File: config.mk
export PLATFORM = asap7
export DESIGN_NAME = c2f_chunk_reader
export DESIGN_NICKNAME = d
export VERILOG_FILES = /design/src/rtl/tlp_xcvr_pkg.sv /design/src/rtl/c2f_skid_buf.sv /design/src/rtl/c2f_chunk_reader.sv
export SDC_FILE = /design/constraint.sdc
export NUM_CORES = 1
export LEC_CHECK = 0
export BUFFER_PORTS_ARGS = -buffer_cell BUFx2_ASAP7_75t_R
export CORE_MARGIN = 1
export CORE_UTILIZATION = 45
export CORNER = BC
export CTS_BUF_LIST = BUFx8_ASAP7_75t_R
export DETAILED_ROUTE_END_ITERATION = 12
export PLACE_DENSITY = 0.8
export SLEW_MARGIN = 15
export SYNTH_ARGS = -nofsm -noshare
export SYNTH_HDL_FRONTEND = slang
export SYNTH_SLANG_ARGS = --single-unit
File: constraint.sdc
# times in ps, capacitances in fF
create_clock -name clk_in -period 180 [get_ports clk_in]
set_clock_uncertainty 5 [all_clocks]
set_input_delay 27 -clock clk_in [delete_from_list [all_inputs] [get_ports clk_in]]
set_output_delay 27 -clock clk_in [all_outputs]
set_load 1 [all_outputs]
File: src/rtl/tlp_xcvr_pkg.sv
// tlp_xcvr_pkg: C2F ring geometry, address typedefs and chunk-reader state encoding.
// Shared by the C2F chunk reader and its output buffer; no ports.
package tlp_xcvr_pkg;
  localparam int C2F_NUMCHUNKS = 4;
  localparam int C2F_CHUNKSIZE_NBITS = 7;
  localparam int C2F_SIZE_NBITS = 9;
  localparam int C2F_IDX_W = $clog2(C2F_NUMCHUNKS);
  localparam int C2F_OFF_W = C2F_CHUNKSIZE_NBITS - 3;
  localparam int C2F_ADDR_W = C2F_SIZE_NBITS - 3;
  typedef logic [C2F_IDX_W-1:0] C2FChunkIndex;
  typedef logic [C2F_OFF_W-1:0] C2FChunkOffset;
  typedef logic [C2F_ADDR_W-1:0] C2FAddr;
  typedef logic [63:0] uint64;
  typedef enum logic [1:0] {
    IDLE  = 2'd0,
    READ  = 2'd1,
    DRAIN = 2'd2,
    ACK   = 2'd3
  } C2FReaderState;
endpackage

File: src/rtl/c2f_skid_buf.sv
// c2f_skid_buf: 2-entry {data, last} FIFO feeding the streamed QW output.
// Ports: clk_in/reset_in; push/pushData/pushLast write side (caller guarantees space);
// data_out/last_out/valid_out head entry, ready_in pops; occupancy = entries held.
module c2f_skid_buf
  import tlp_xcvr_pkg::*;
(
  input  logic       clk_in,
  input  logic       reset_in,
  input  logic       push,
  input  uint64      pushData,
  input  logic       pushLast,
  input  logic       ready_in,
  output uint64      data_out,
  output logic       last_out,
  output logic       valid_out,
  output logic [1:0] occupancy
);
  uint64 memData [2];
  logic [1:0] memLast;
  logic wrSel, rdSel, pop;
  assign valid_out = occupancy != 2'd0;
  assign pop = valid_out && ready_in;
  assign data_out = memData[rdSel];
  assign last_out = memLast[rdSel];
  always_ff @(posedge clk_in)
    if (reset_in) begin
      memData[0] <= '0;
      memData[1] <= '0;
      memLast <= '0;
      wrSel <= 1'b0;
      rdSel <= 1'b0;
      occupancy <= 2'd0;
    end else begin
      if (push) begin
        memData[wrSel] <= pushData;
        memLast[wrSel] <= pushLast;
        wrSel <= ~wrSel;
      end
      if (pop) rdSel <= ~rdSel;
      occupancy <= occupancy + {1'b0, push} - {1'b0, pop};
    end
endmodule

File: src/rtl/c2f_chunk_reader.sv
// c2f_chunk_reader: streams completed C2F RAM chunks as a 64-bit valid/ready pipe.
// Ports: clk_in/reset_in; c2fWrPtr_in/c2fRdPtr_in ring pointers; c2fDTAck_out chunk-consumed
// pulse; c2fReadAddr_out/c2fReadData_in RAM read port (1-cycle latency);
// data_out/valid_out/ready_in/last_out output stream.
module c2f_chunk_reader
  import tlp_xcvr_pkg::*;
(
  input  logic         clk_in,
  input  logic         reset_in,
  input  C2FChunkIndex c2fWrPtr_in,
  input  C2FChunkIndex c2fRdPtr_in,
  output logic         c2fDTAck_out,
  output C2FAddr       c2fReadAddr_out,
  input  uint64        c2fReadData_in,
  output uint64        data_out,
  output logic         valid_out,
  input  logic         ready_in,
  output logic         last_out
);
  C2FReaderState state, nextState;
  C2FChunkOffset rdOff;
  logic [1:0] occupancy;
  logic inFlight, inFlightLast, issue, lastIssue, pop;
  assign pop = valid_out && ready_in;
  // Credit check counts this cycle's pop so a steady 1 QW/cycle flow keeps issuing
  // while the buffer plus the in-flight read never exceed two entries.
  assign issue = state == READ && ({1'b0, occupancy} + {2'b0, inFlight}) < (3'd2 + {2'b0, pop});
  assign lastIssue = issue && rdOff == '1;
  // rdOff is zero outside READ, so this also yields {rdPtr, 0} when idle.
  assign c2fReadAddr_out = {c2fRdPtr_in, rdOff};
  assign c2fDTAck_out = state == ACK;
  always_comb begin
    nextState = state == IDLE  ? (c2fRdPtr_in != c2fWrPtr_in ? READ : IDLE)
              : state == READ  ? (lastIssue ? DRAIN : READ)
              : state == DRAIN ? (pop && last_out ? ACK : DRAIN)
              : IDLE;
  end
  always_ff @(posedge clk_in)
    if (reset_in) begin
      state <= IDLE;
      rdOff <= '0;
      inFlight <= 1'b0;
      inFlightLast <= 1'b0;
    end else begin
      state <= nextState;
      if (issue) rdOff <= rdOff + C2FChunkOffset'(1);
      inFlight <= issue;
      inFlightLast <= lastIssue;
    end
  c2f_skid_buf u_buf (
    .clk_in    (clk_in),
    .reset_in  (reset_in),
    .push      (inFlight),
    .pushData  (c2fReadData_in),
    .pushLast  (inFlightLast),
    .ready_in  (ready_in),
    .data_out  (data_out),
    .last_out  (last_out),
    .valid_out (valid_out),
    .occupancy (occupancy)
  );
endmodule

# Word-level counts from Yosys, hierarchy flattened
# Memory sizes are Yosys's and may differ from the RTL's. A register that Yosys moved wholly into a read port is not among the register bits.
# Index checks and enable logic that the tools add are counted.
# Widths: inputs -> output; s select.
[op_classes]
add_sub_neg = 5
order_cmp = 4
eq_ne = 5
muxes = 21
bitwise = 2
n_reduce_logical = 8
[op_table]
columns = ["cell", "count"]
rows = [
  ["$mux 64", 1],
  ["$reduce_or 64->1", 1],
  ["$mux 1", 14],
  ["$mux 2", 4],
  ["$logic_and 1x1->1", 5],
  ["$add 4x1->4 const B", 1],
  ["$eq 2x2->1 const B", 2],
  ["$eq 4x4->1 const B", 1],
  ["$lt 1x2->1 const B", 2],
  ["$add 2x1->3", 1],
  ["$add 2x1->3 const A", 1],
  ["$lt 3x3->1", 1],
  ["$add 2x1->2", 1],
  ["$bwmux 2", 1],
  ["$eq 2x1->1 const B", 1],
  ["$logic_not 2->1", 1],
  ["$ne 2x2->1", 1],
  ["$not 1->1", 2],
  ["$reduce_bool 2->1", 1],
  ["$sub 2x1->2", 1],
  ["$demux 1 s1", 1],
  ["$ge 1x1->1 const B", 1],
]
[word_totals]
ff_bits = 14
ramBits = 128
in_bits = 71
mem_count = 1
[memory_table]
columns = ["memory", "depth", "width", "rd", "rd_clocked_by_memory_dff", "write_ports", "line", "source"]
rows = [
  ["u_buf.memData", 2, 64, 1, 1, 2, "c2f_skid_buf.sv:18", "uint64 memData [2];"],
]

# Longest topological paths before layout
# Gate-level depths: netlist (run 1).
[depth]
depth_word = 9
depth_mapped = 6
ltp_nobuf = 4

# Cells and area by module
# From an unflattened synthesis (run 1), not the netlist that was laid out.
[hier_totals]
cells_unflattened = 727
area_unflattened_um2 = 94.508
[modules_own_cells]
columns = ["mod", "instances", "cells_per_inst", "area_each_um2", "seq_area_each_um2"]
rows = [
  ["c2f_skid_buf", 1, 677, 88.340, 39.366],
  ["c2f_chunk_reader", 1, 50, 6.167, 2.333],
]

# Worst setup path after synthesis (run 1)
# No wires, ideal clock.
[synth_timing]
kind = "register to register"
start = "register inFlight"
end = "memory u_buf.memData[1][33] (netlist bit)"
setup_time_ps = 15.3
arrival_ps = 144.9
t_required_ps = 159.7
setup_slack_ps = 14.8
stages_incl_launch_ff = 6
synth_period_minus_slack_ps = 165.2
cell_sequence = "DFFHQNx1 INVx1 AND3x1 BUFx3 BUFx2 AO22x1"
[synth_lines]
columns = ["element", "line", "source"]
rows = [
  ["start, declared", "c2f_chunk_reader.sv:23", "logic inFlight, inFlightLast, issue, lastIssue, pop;"],
  ["start signal, assigned", "c2f_chunk_reader.sv:47", "inFlight <= issue;"],
  ["end, declared", "c2f_skid_buf.sv:18", ""],
]

==> impl_metrics.xml, run 1 <==
<?xml version="1.0" encoding="UTF-8"?>
<metrics>
  <group name="run_status">
    <metric name="run_status" unit="">finished, violations left</metric>
    <metric name="violations" unit="">setup timing</metric>
  </group>
  <group name="clock_tree">
    <metric name="worst_setup_hold_path_clk_slew" unit="ps">12</metric>
    <metric name="clock-sinks" unit="">143</metric>
    <metric name="numCtsBuffers" unit="">17</metric>
    <metric name="cts.root.buffer_cell" unit="">BUFx8</metric>
    <metric name="cts.htree.levels" unit="">4</metric>
    <metric name="ctsLongestPathBuffers" unit="">2</metric>
    <metric name="tritoncts_clock_tree" unit="">built</metric>
    <metric name="clock_insertion_delay_at_the_later_pin_of_the_skew_report" unit="ps">47</metric>
  </group>
  <group name="power_and_ir_drop">
    <metric name="power_per_cell_area" unit="nW/um^2">25630</metric>
    <metric name="power.total" unit="mW">2.961</metric>
    <metric name="p_leak" unit="nW">73.56</metric>
    <metric name="vdd_ir_drop_max" unit="mV">8.193</metric>
  </group>
  <group name="place">
    <metric name="finalWeightedCongestion" unit="">0.5176</metric>
    <metric name="place_inst" unit="">858</metric>
    <metric name="placedInstanceArea" unit="sq um">98.34</metric>
    <metric name="detailedPlacementHpwl" unit="mm">1.097</metric>
    <metric name="port_buffers" unit="">143</metric>
    <metric name="place_ws" unit="ps">9.947</metric>
  </group>
  <group name="grt">
    <metric name="grt.overflow.total" unit="">0</metric>
    <metric name="grt_pass1_vias" unit="">6390</metric>
    <metric name="grtUsageTotal" unit="">0.09213</metric>
    <metric name="grt_max_degree" unit="">42</metric>
    <metric name="global_route_wire_length_before_repair" unit="mm">2.983</metric>
  </group>
  <group name="route">
    <metric name="route.vias.total" unit="">6686</metric>
    <metric name="dr.first_iter.drc_count" unit="">99</metric>
    <metric name="ratio_of_routed_vias_to_standard_cells" unit="">6.479</metric>
    <metric name="firstDrtPassIters" unit="">3</metric>
    <metric name="m4WireLength" unit="um">230</metric>
    <metric name="remaining_drc_errors" unit="">0</metric>
    <metric name="detail_route.wirelength.m2" unit="um">712</metric>
    <metric name="drt_wl_total" unit="mm">1.887</metric>
    <metric name="wl_m3" unit="um">875</metric>
    <metric name="routedWlPerCell" unit="um">1.828</metric>
    <metric name="antenna_violating_nets_post_route" unit="">0</metric>
  </group>
  <group name="layout">
    <metric name="multi_input_comb_area" unit="sq um">35.97</metric>
    <metric name="post-route-cell-area" unit="sq um">115.5</metric>
    <metric name="num-nets-final" unit="">988</metric>
    <metric name="finish.cell_count_without_fillers" unit="">1032</metric>
    <metric name="insertedDiodeCount" unit="">0</metric>
    <metric name="area_growth_syn_to_layout" unit="%">33.35</metric>
    <metric name="final.fill_count" unit="">858</metric>
    <metric name="final_layout_size_suffix_gt1_frac" unit="">0.4796</metric>
    <metric name="register_area" unit="sq um">41.73</metric>
  </group>
  <group name="yosys">
    <metric name="share_of_synthesized_flip_flops_with_an_asynchronous_set_or_reset" unit="">0</metric>
    <metric name="yosys_most_used_dff" unit="">DFFHQNx1</metric>
    <metric name="ys.warnings.count" unit="">1</metric>
    <metric name="synth_seq_area_share" unit="">0.4812</metric>
    <metric name="yosys.cell_types.count" unit="">25</metric>
    <metric name="post_synthesis_net_count" unit="">715</metric>
    <metric name="number_of_synthesized_register_bits" unit="">143</metric>
    <metric name="post_synth_instance_area" unit="sq um">86.65</metric>
    <metric name="post_synth_inst_count" unit="">644</metric>
    <metric name="syn_avg_cell_area" unit="sq um">0.1345</metric>
  </group>
  <group name="timing">
    <metric name="finalWorstPathRequiredPeriod" unit="ps">215.6</metric>
    <metric name="slew_viol_final" unit="">0</metric>
    <metric name="setup_total_negative_slack" unit="ps">-2126</metric>
    <metric name="max_slew.worst_pin.slew" unit="ps">57.27</metric>
    <metric name="finalCritPeriodShare" unit="">1.198</metric>
    <metric name="setup_viol" unit="">64</metric>
    <metric name="maxSlewHeadroom" unit="">0.8210</metric>
    <metric name="rsz0062_at_grt" unit="">yes</metric>
    <metric name="final.setup.worst_slack" unit="ps">-35.62</metric>
    <metric name="timing.final.hold_violations" unit="">0</metric>
    <metric name="achievable_frequency" unit="GHz">4.638</metric>
  </group>
  <group name="worst_setup_path">
    <metric name="cp-start-kind" unit="">flip-flop</metric>
    <metric name="cpPeakStageDelay" unit="ps">53</metric>
    <metric name="reg2reg_to" unit="">u_buf.memData[1][26]$_SDFFCE_PN0P_</metric>
    <metric name="cp.required" unit="ps">148</metric>
    <metric name="cp_slowest_cell" unit="">DFFHQNx3</metric>
    <metric name="worstPathMaxFanout" unit="">7</metric>
    <metric name="timing.rr.start" unit="">inFlight$_SDFF_PP0_</metric>
    <metric name="path_class" unit="">reg2out</metric>
    <metric name="worstRegToRegCells" unit="">4</metric>
    <metric name="ff2ff_setup_slack" unit="ps">9</metric>
    <metric name="cp_cell_sequence" unit="">BUFx6f &gt; BUFx12f &gt; NAND2x2 &gt; OA21x2 &gt; BUFx3</metric>
    <metric name="crit_path_end_kind" unit="">output pin</metric>
    <metric name="worst-endpoint-arrival" unit="ps">184</metric>
  </group>
  <group name="floorplanning">
    <metric name="die_width" unit="um">15.88</metric>
    <metric name="dieHeight" unit="um">15.88</metric>
    <metric name="io_pins" unit="">144</metric>
    <metric name="floorplan.rows" unit="">51</metric>
    <metric name="initial_core_util" unit="">0.4552</metric>
    <metric name="floorplan.die_area" unit="sq um">252.0</metric>
    <metric name="core_area" unit="sq um">190.4</metric>
  </group>
  <group name="hold_path">
    <metric name="timing.hold.worst.start" unit="">c2fReadData_in[30]</metric>
    <metric name="min_path_type" unit="">in2reg</metric>
    <metric name="min_delay_path_depth" unit="">3</metric>
    <metric name="timing.hold.worst_endpoint" unit="">u_buf.memData[0][30]$_SDFFCE_PN0P_</metric>
  </group>
  <group name="run">
    <metric name="max-cap-violations" unit="">0</metric>
  </group>
</metrics>
registers in the layout, summed over array words and instances (netlist names), named ones only:
register,count
u_buf.rdSel,1
inFlight,1
inFlightLast,1
rdOff,4
state,2
u_buf.memData,128
u_buf.memLast,2
u_buf.wrSel,1
u_buf.occupancy,2
layer usage:
layer,up-vias,part of all wire,global-route usage
M7,-,0,0
M6,0,0,0
M5,0,0.037,0.02846
M4,75,0.12,0.03580
M3,424,0.46,0.1800
M2,3521,0.38,0.2074
M1,2666,-,-
cells in the final DEF (no fill, tap or decap), drive strengths merged, types with 5 or more instances in the layout:
master | synthesis | final
AND2 | 6 | 6
AND3 | 6 | 6
INV | 142 | 154
DFFHQN | 143 | 143
AO21 | 6 | 6
NAND2 | 70 | 70
AO22 | 130 | 130
OA21 | 70 | 70
BUF | 47 | 321
NOR2 | 5 | 5
worst max path at each step:
stage                                              end  slack (ps)  cells past startpoint           startpoint
floorplan           u_buf.memData[1][33]$_SDFFCE_PN0P_          15                      5  inFlight$_SDFF_PP0_
global placement                          data_out[32]          11                      4            flip-flop
detailed placement  u_buf.memData[0][47]$_SDFFCE_PN0P_          10                      4  inFlight$_SDFF_PP0_
CTS                                        data_out[0]         -35                      5            flip-flop
global route                              data_out[21]         -43                      5            flip-flop
finish                                    data_out[57]         -36                      5            flip-flop
kinds of logic after synthesis:
group / after synthesis / synth area share
simple gates: 96 / 0.09894
xor+xnor: 5 / 0.009255
compound gates: 211 / 0.2968
flops: 143 / 0.4812
buf+inv: 189 / 0.1137
repair_timing:
action,CTS,global route
pin swaps,1,1
setup buffers,2,0
cloned,7,1
hold endpoints to repair,130,4
hold buffers,129,3
resized for setup,38,18
endpoints found under the setup margin,64,64
layout make-up:
type,instances,area share
Timing Repair Buffer,301,0.2101
Inverter,142,0.05413
Multi-Input combinational cell,312,0.3113
Tap cell,102,0.02574
Sequential cell,143,0.3611
Clock buffer,20,0.03028
Clock inverter,12,0.007319
worst max-delay path, delay by kind of cell, from the launching register on:
kind,cells,cell delay [ps]
DFF,1,53
buffers and inverters,3,49
AOI/OAI and AO/OA,1,17
and+or+nand+nor,1,9
power by group:
group          switching (mW)  internal, mW  total [mW]
Combinational           0.251         0.358       0.608
Clock                   0.462         0.529       0.991
Sequential             0.0504          1.31        1.36
cell usage after synthesis, types with 3 or more instances:
library cell  number  area [sq um]
AO22x1           118         15.48
BUFx2             43         3.135
AND2x2             6        0.5249
AO21x1             6        0.5249
AND3x1             6        0.5249
NAND2x1           70         6.124
DFFHQNx1         143         41.70
XOR2x2             3        0.4811
OA21x2            70         7.144
INVx1            141         6.167
AO22x2            12         1.750
NOR2x1             5        0.4374
through the flow:
step	util	hold WS, ps
6_report	0.6070	2.641
5_1_grt	0.6070	0.2873
4_1_cts	0.6023	0.1687
3_5_place_dp	0.5166	37.09
3_3_place_gp	0.5166	36.89
2_1_floorplan	-	24.47
(Power assumes the default switching activity.)
==> run 2: changes to the inputs <==
- PLACE_DENSITY: 0.8 -> 0.69
==> impl_metrics.xml, run 2 (synthesized netlist as in run 1, its figures left out) <==
<?xml version="1.0" encoding="UTF-8"?>
<metrics>
  <group name="run_status">
    <metric name="run_status" unit="">finished, violations left</metric>
    <metric name="violations" unit="">setup timing</metric>
  </group>
  <group name="timing">
    <metric name="rsz0062_at_grt" unit="">yes</metric>
    <metric name="final.setup.worst_slack" unit="ps">-38.62</metric>
    <metric name="achievable_frequency" unit="GHz">4.574</metric>
    <metric name="max_slew.worst_pin.slew" unit="ps">52.89</metric>
    <metric name="maxSlewHeadroom" unit="">0.8347</metric>
    <metric name="finalWorstPathRequiredPeriod" unit="ps">218.6</metric>
    <metric name="timing.final.hold_violations" unit="">0</metric>
    <metric name="whs" unit="ps">8.092</metric>
    <metric name="slew_viol_final" unit="">0</metric>
    <metric name="finalCritPeriodShare" unit="">1.215</metric>
    <metric name="setup_viol" unit="">64</metric>
  </group>
  <group name="route">
    <metric name="antenna_violating_nets_post_route" unit="">0</metric>
    <metric name="wl_m3" unit="um">924</metric>
    <metric name="detail_route.wirelength.m2" unit="um">752</metric>
    <metric name="ratio_of_routed_vias_to_standard_cells" unit="">6.473</metric>
    <metric name="drt_wl_total" unit="mm">1.976</metric>
    <metric name="dr.first_iter.drc_count" unit="">135</metric>
    <metric name="m4WireLength" unit="um">223</metric>
    <metric name="route.vias.total" unit="">6680</metric>
    <metric name="firstDrtPassIters" unit="">3</metric>
    <metric name="remaining_drc_errors" unit="">0</metric>
    <metric name="routedWlPerCell" unit="um">1.915</metric>
  </group>
  <group name="clock_tree">
    <metric name="numCtsBuffers" unit="">17</metric>
    <metric name="worst_setup_hold_path_clk_slew" unit="ps">13</metric>
    <metric name="clock_insertion_delay_at_the_later_pin_of_the_skew_report" unit="ps">49</metric>
    <metric name="cts.htree.levels" unit="">4</metric>
    <metric name="cts.root.buffer_cell" unit="">BUFx8</metric>
    <metric name="clock-sinks" unit="">143</metric>
    <metric name="tritoncts_clock_tree" unit="">built</metric>
    <metric name="ctsLongestPathBuffers" unit="">2</metric>
  </group>
  <group name="power_and_ir_drop">
    <metric name="vdd_ir_drop_max" unit="mV">7.867</metric>
    <metric name="power_per_cell_area" unit="nW/um^2">25600</metric>
    <metric name="power.total" unit="mW">2.964</metric>
    <metric name="p_leak" unit="nW">73.13</metric>
  </group>
  <group name="hold_path">
    <metric name="timing.hold.worst.start" unit="">ready_in</metric>
    <metric name="min_path_type" unit="">in2reg</metric>
  </group>
  <group name="worst_setup_path">
    <metric name="ff2ff_setup_slack" unit="ps">9</metric>
    <metric name="cp-start-kind" unit="">flip-flop</metric>
    <metric name="timing.rr.start" unit="">inFlight$_SDFF_PP0_</metric>
    <metric name="cp.required" unit="ps">148</metric>
    <metric name="worstPathMaxFanout" unit="">12</metric>
    <metric name="crit_path_end_kind" unit="">output pin</metric>
    <metric name="worst-endpoint-arrival" unit="ps">187</metric>
    <metric name="path_class" unit="">reg2out</metric>
  </group>
  <group name="place">
    <metric name="port_buffers" unit="">143</metric>
    <metric name="place_inst" unit="">857</metric>
    <metric name="finalWeightedCongestion" unit="">0.5685</metric>
    <metric name="detailedPlacementHpwl" unit="mm">1.192</metric>
    <metric name="place_ws" unit="ps">7.682</metric>
  </group>
  <group name="layout">
    <metric name="finish.cell_count_without_fillers" unit="">1032</metric>
    <metric name="insertedDiodeCount" unit="">0</metric>
    <metric name="final_common_cell" unit="">BUFx2</metric>
    <metric name="layout.cells.most_common_list" unit="">BUFx2, INVx1, DFFHQNx1, AO22x1, OA21x2</metric>
    <metric name="final_layout_size_suffix_gt1_frac" unit="">0.4839</metric>
    <metric name="reg_with_most_ffs" unit="">u_buf.memData</metric>
    <metric name="area_growth_syn_to_layout" unit="%">33.59</metric>
    <metric name="top_regs" unit="">u_buf.memData x128, rdOff x4</metric>
    <metric name="num-nets-final" unit="">989</metric>
    <metric name="layout_utilization" unit="">0.6081</metric>
    <metric name="largest_reg_flops" unit="">128</metric>
  </group>
  <group name="grt">
    <metric name="grtUsageTotal" unit="">0.09428</metric>
    <metric name="grt_pass1_vias" unit="">6649</metric>
    <metric name="global_route_wire_length_before_repair" unit="mm">3.072</metric>
    <metric name="grt_max_degree" unit="">39</metric>
    <metric name="grt.overflow.total" unit="">0</metric>
  </group>
  <group name="floorplanning">
    <metric name="dieHeight" unit="um">15.88</metric>
    <metric name="core_area" unit="sq um">190.4</metric>
    <metric name="initial_core_util" unit="">0.4552</metric>
    <metric name="io_pins" unit="">144</metric>
    <metric name="die_width" unit="um">15.88</metric>
    <metric name="floorplan.die_area" unit="sq um">252.0</metric>
    <metric name="floorplan.rows" unit="">51</metric>
  </group>
  <group name="run">
    <metric name="max-cap-violations" unit="">0</metric>
  </group>
</metrics>
-- run 2: critical path, cell delays in order (launching register included) --
cell,delay (ps)
DFFHQNx3,53
BUFx6f,21
BUFx4f,21
NAND2x1,10
OA21x2,17
BUFx2,14
-- run 2: per-layer routing --
| metal | share of wire | track usage |
|---|---|---|
| M5 | 0.038 | 0.02797 |
| M6 | 0 | 0 |
| M4 | 0.11 | 0.03771 |
| M2 | 0.38 | 0.2101 |
| M3 | 0.47 | 0.1860 |
| M7 | 0 | 0 |
-- run 2: through the flow --
step	area, sq um	TNS [ps]
global route	115.8	-2558
detailed placement	98.31	0
floorplan	86.65	0
CTS	113.4	-2243
global placement	98.31	0
finish	115.8	-2175
-- run 2: worst paths after layout --
check             cells after the start                                  to
hold / removal                        4       u_buf.occupancy[1]$_SDFF_PP0_
setup / recovery                      5                        data_out[35]
hold reg to reg                       2       u_buf.memLast[1]$_SDFFE_PP0P_
setup reg to reg                      4  u_buf.memData[0][38]$_SDFFCE_PN0P_
-- run 2: report_power, final --
part	total (mW)	leakage, nW	switching (mW)	internal [mW]
Combinational	0.610	46.0	0.252	0.357
Sequential	1.36	23.6	0.0512	1.31
Clock	0.993	3.55	0.499	0.493
Total	2.96	73.1	0.803	2.16
-- run 2: repair_timing --
item,in CTS,in global routing
hold buffers,131,3
setup buffers,3,0
pin swaps,0,5
setup endpoints to repair,64,64
hold endpoints to repair,130,4
resized for setup,15,40
gates cloned,2,5
-- run 2: cell type report --
| cell class | count | area (sq um) |
|---|---|---|
| Fill cell | 942 | 74.61 |
| Sequential cell | 143 | 41.73 |
| Multi-Input combinational cell | 312 | 36.09 |
| Timing Repair Buffer | 302 | 24.25 |
| Inverter | 142 | 6.255 |
| Clock buffer | 18 | 3.149 |
| Tap cell | 102 | 2.974 |
| Clock inverter | 13 | 1.312 |
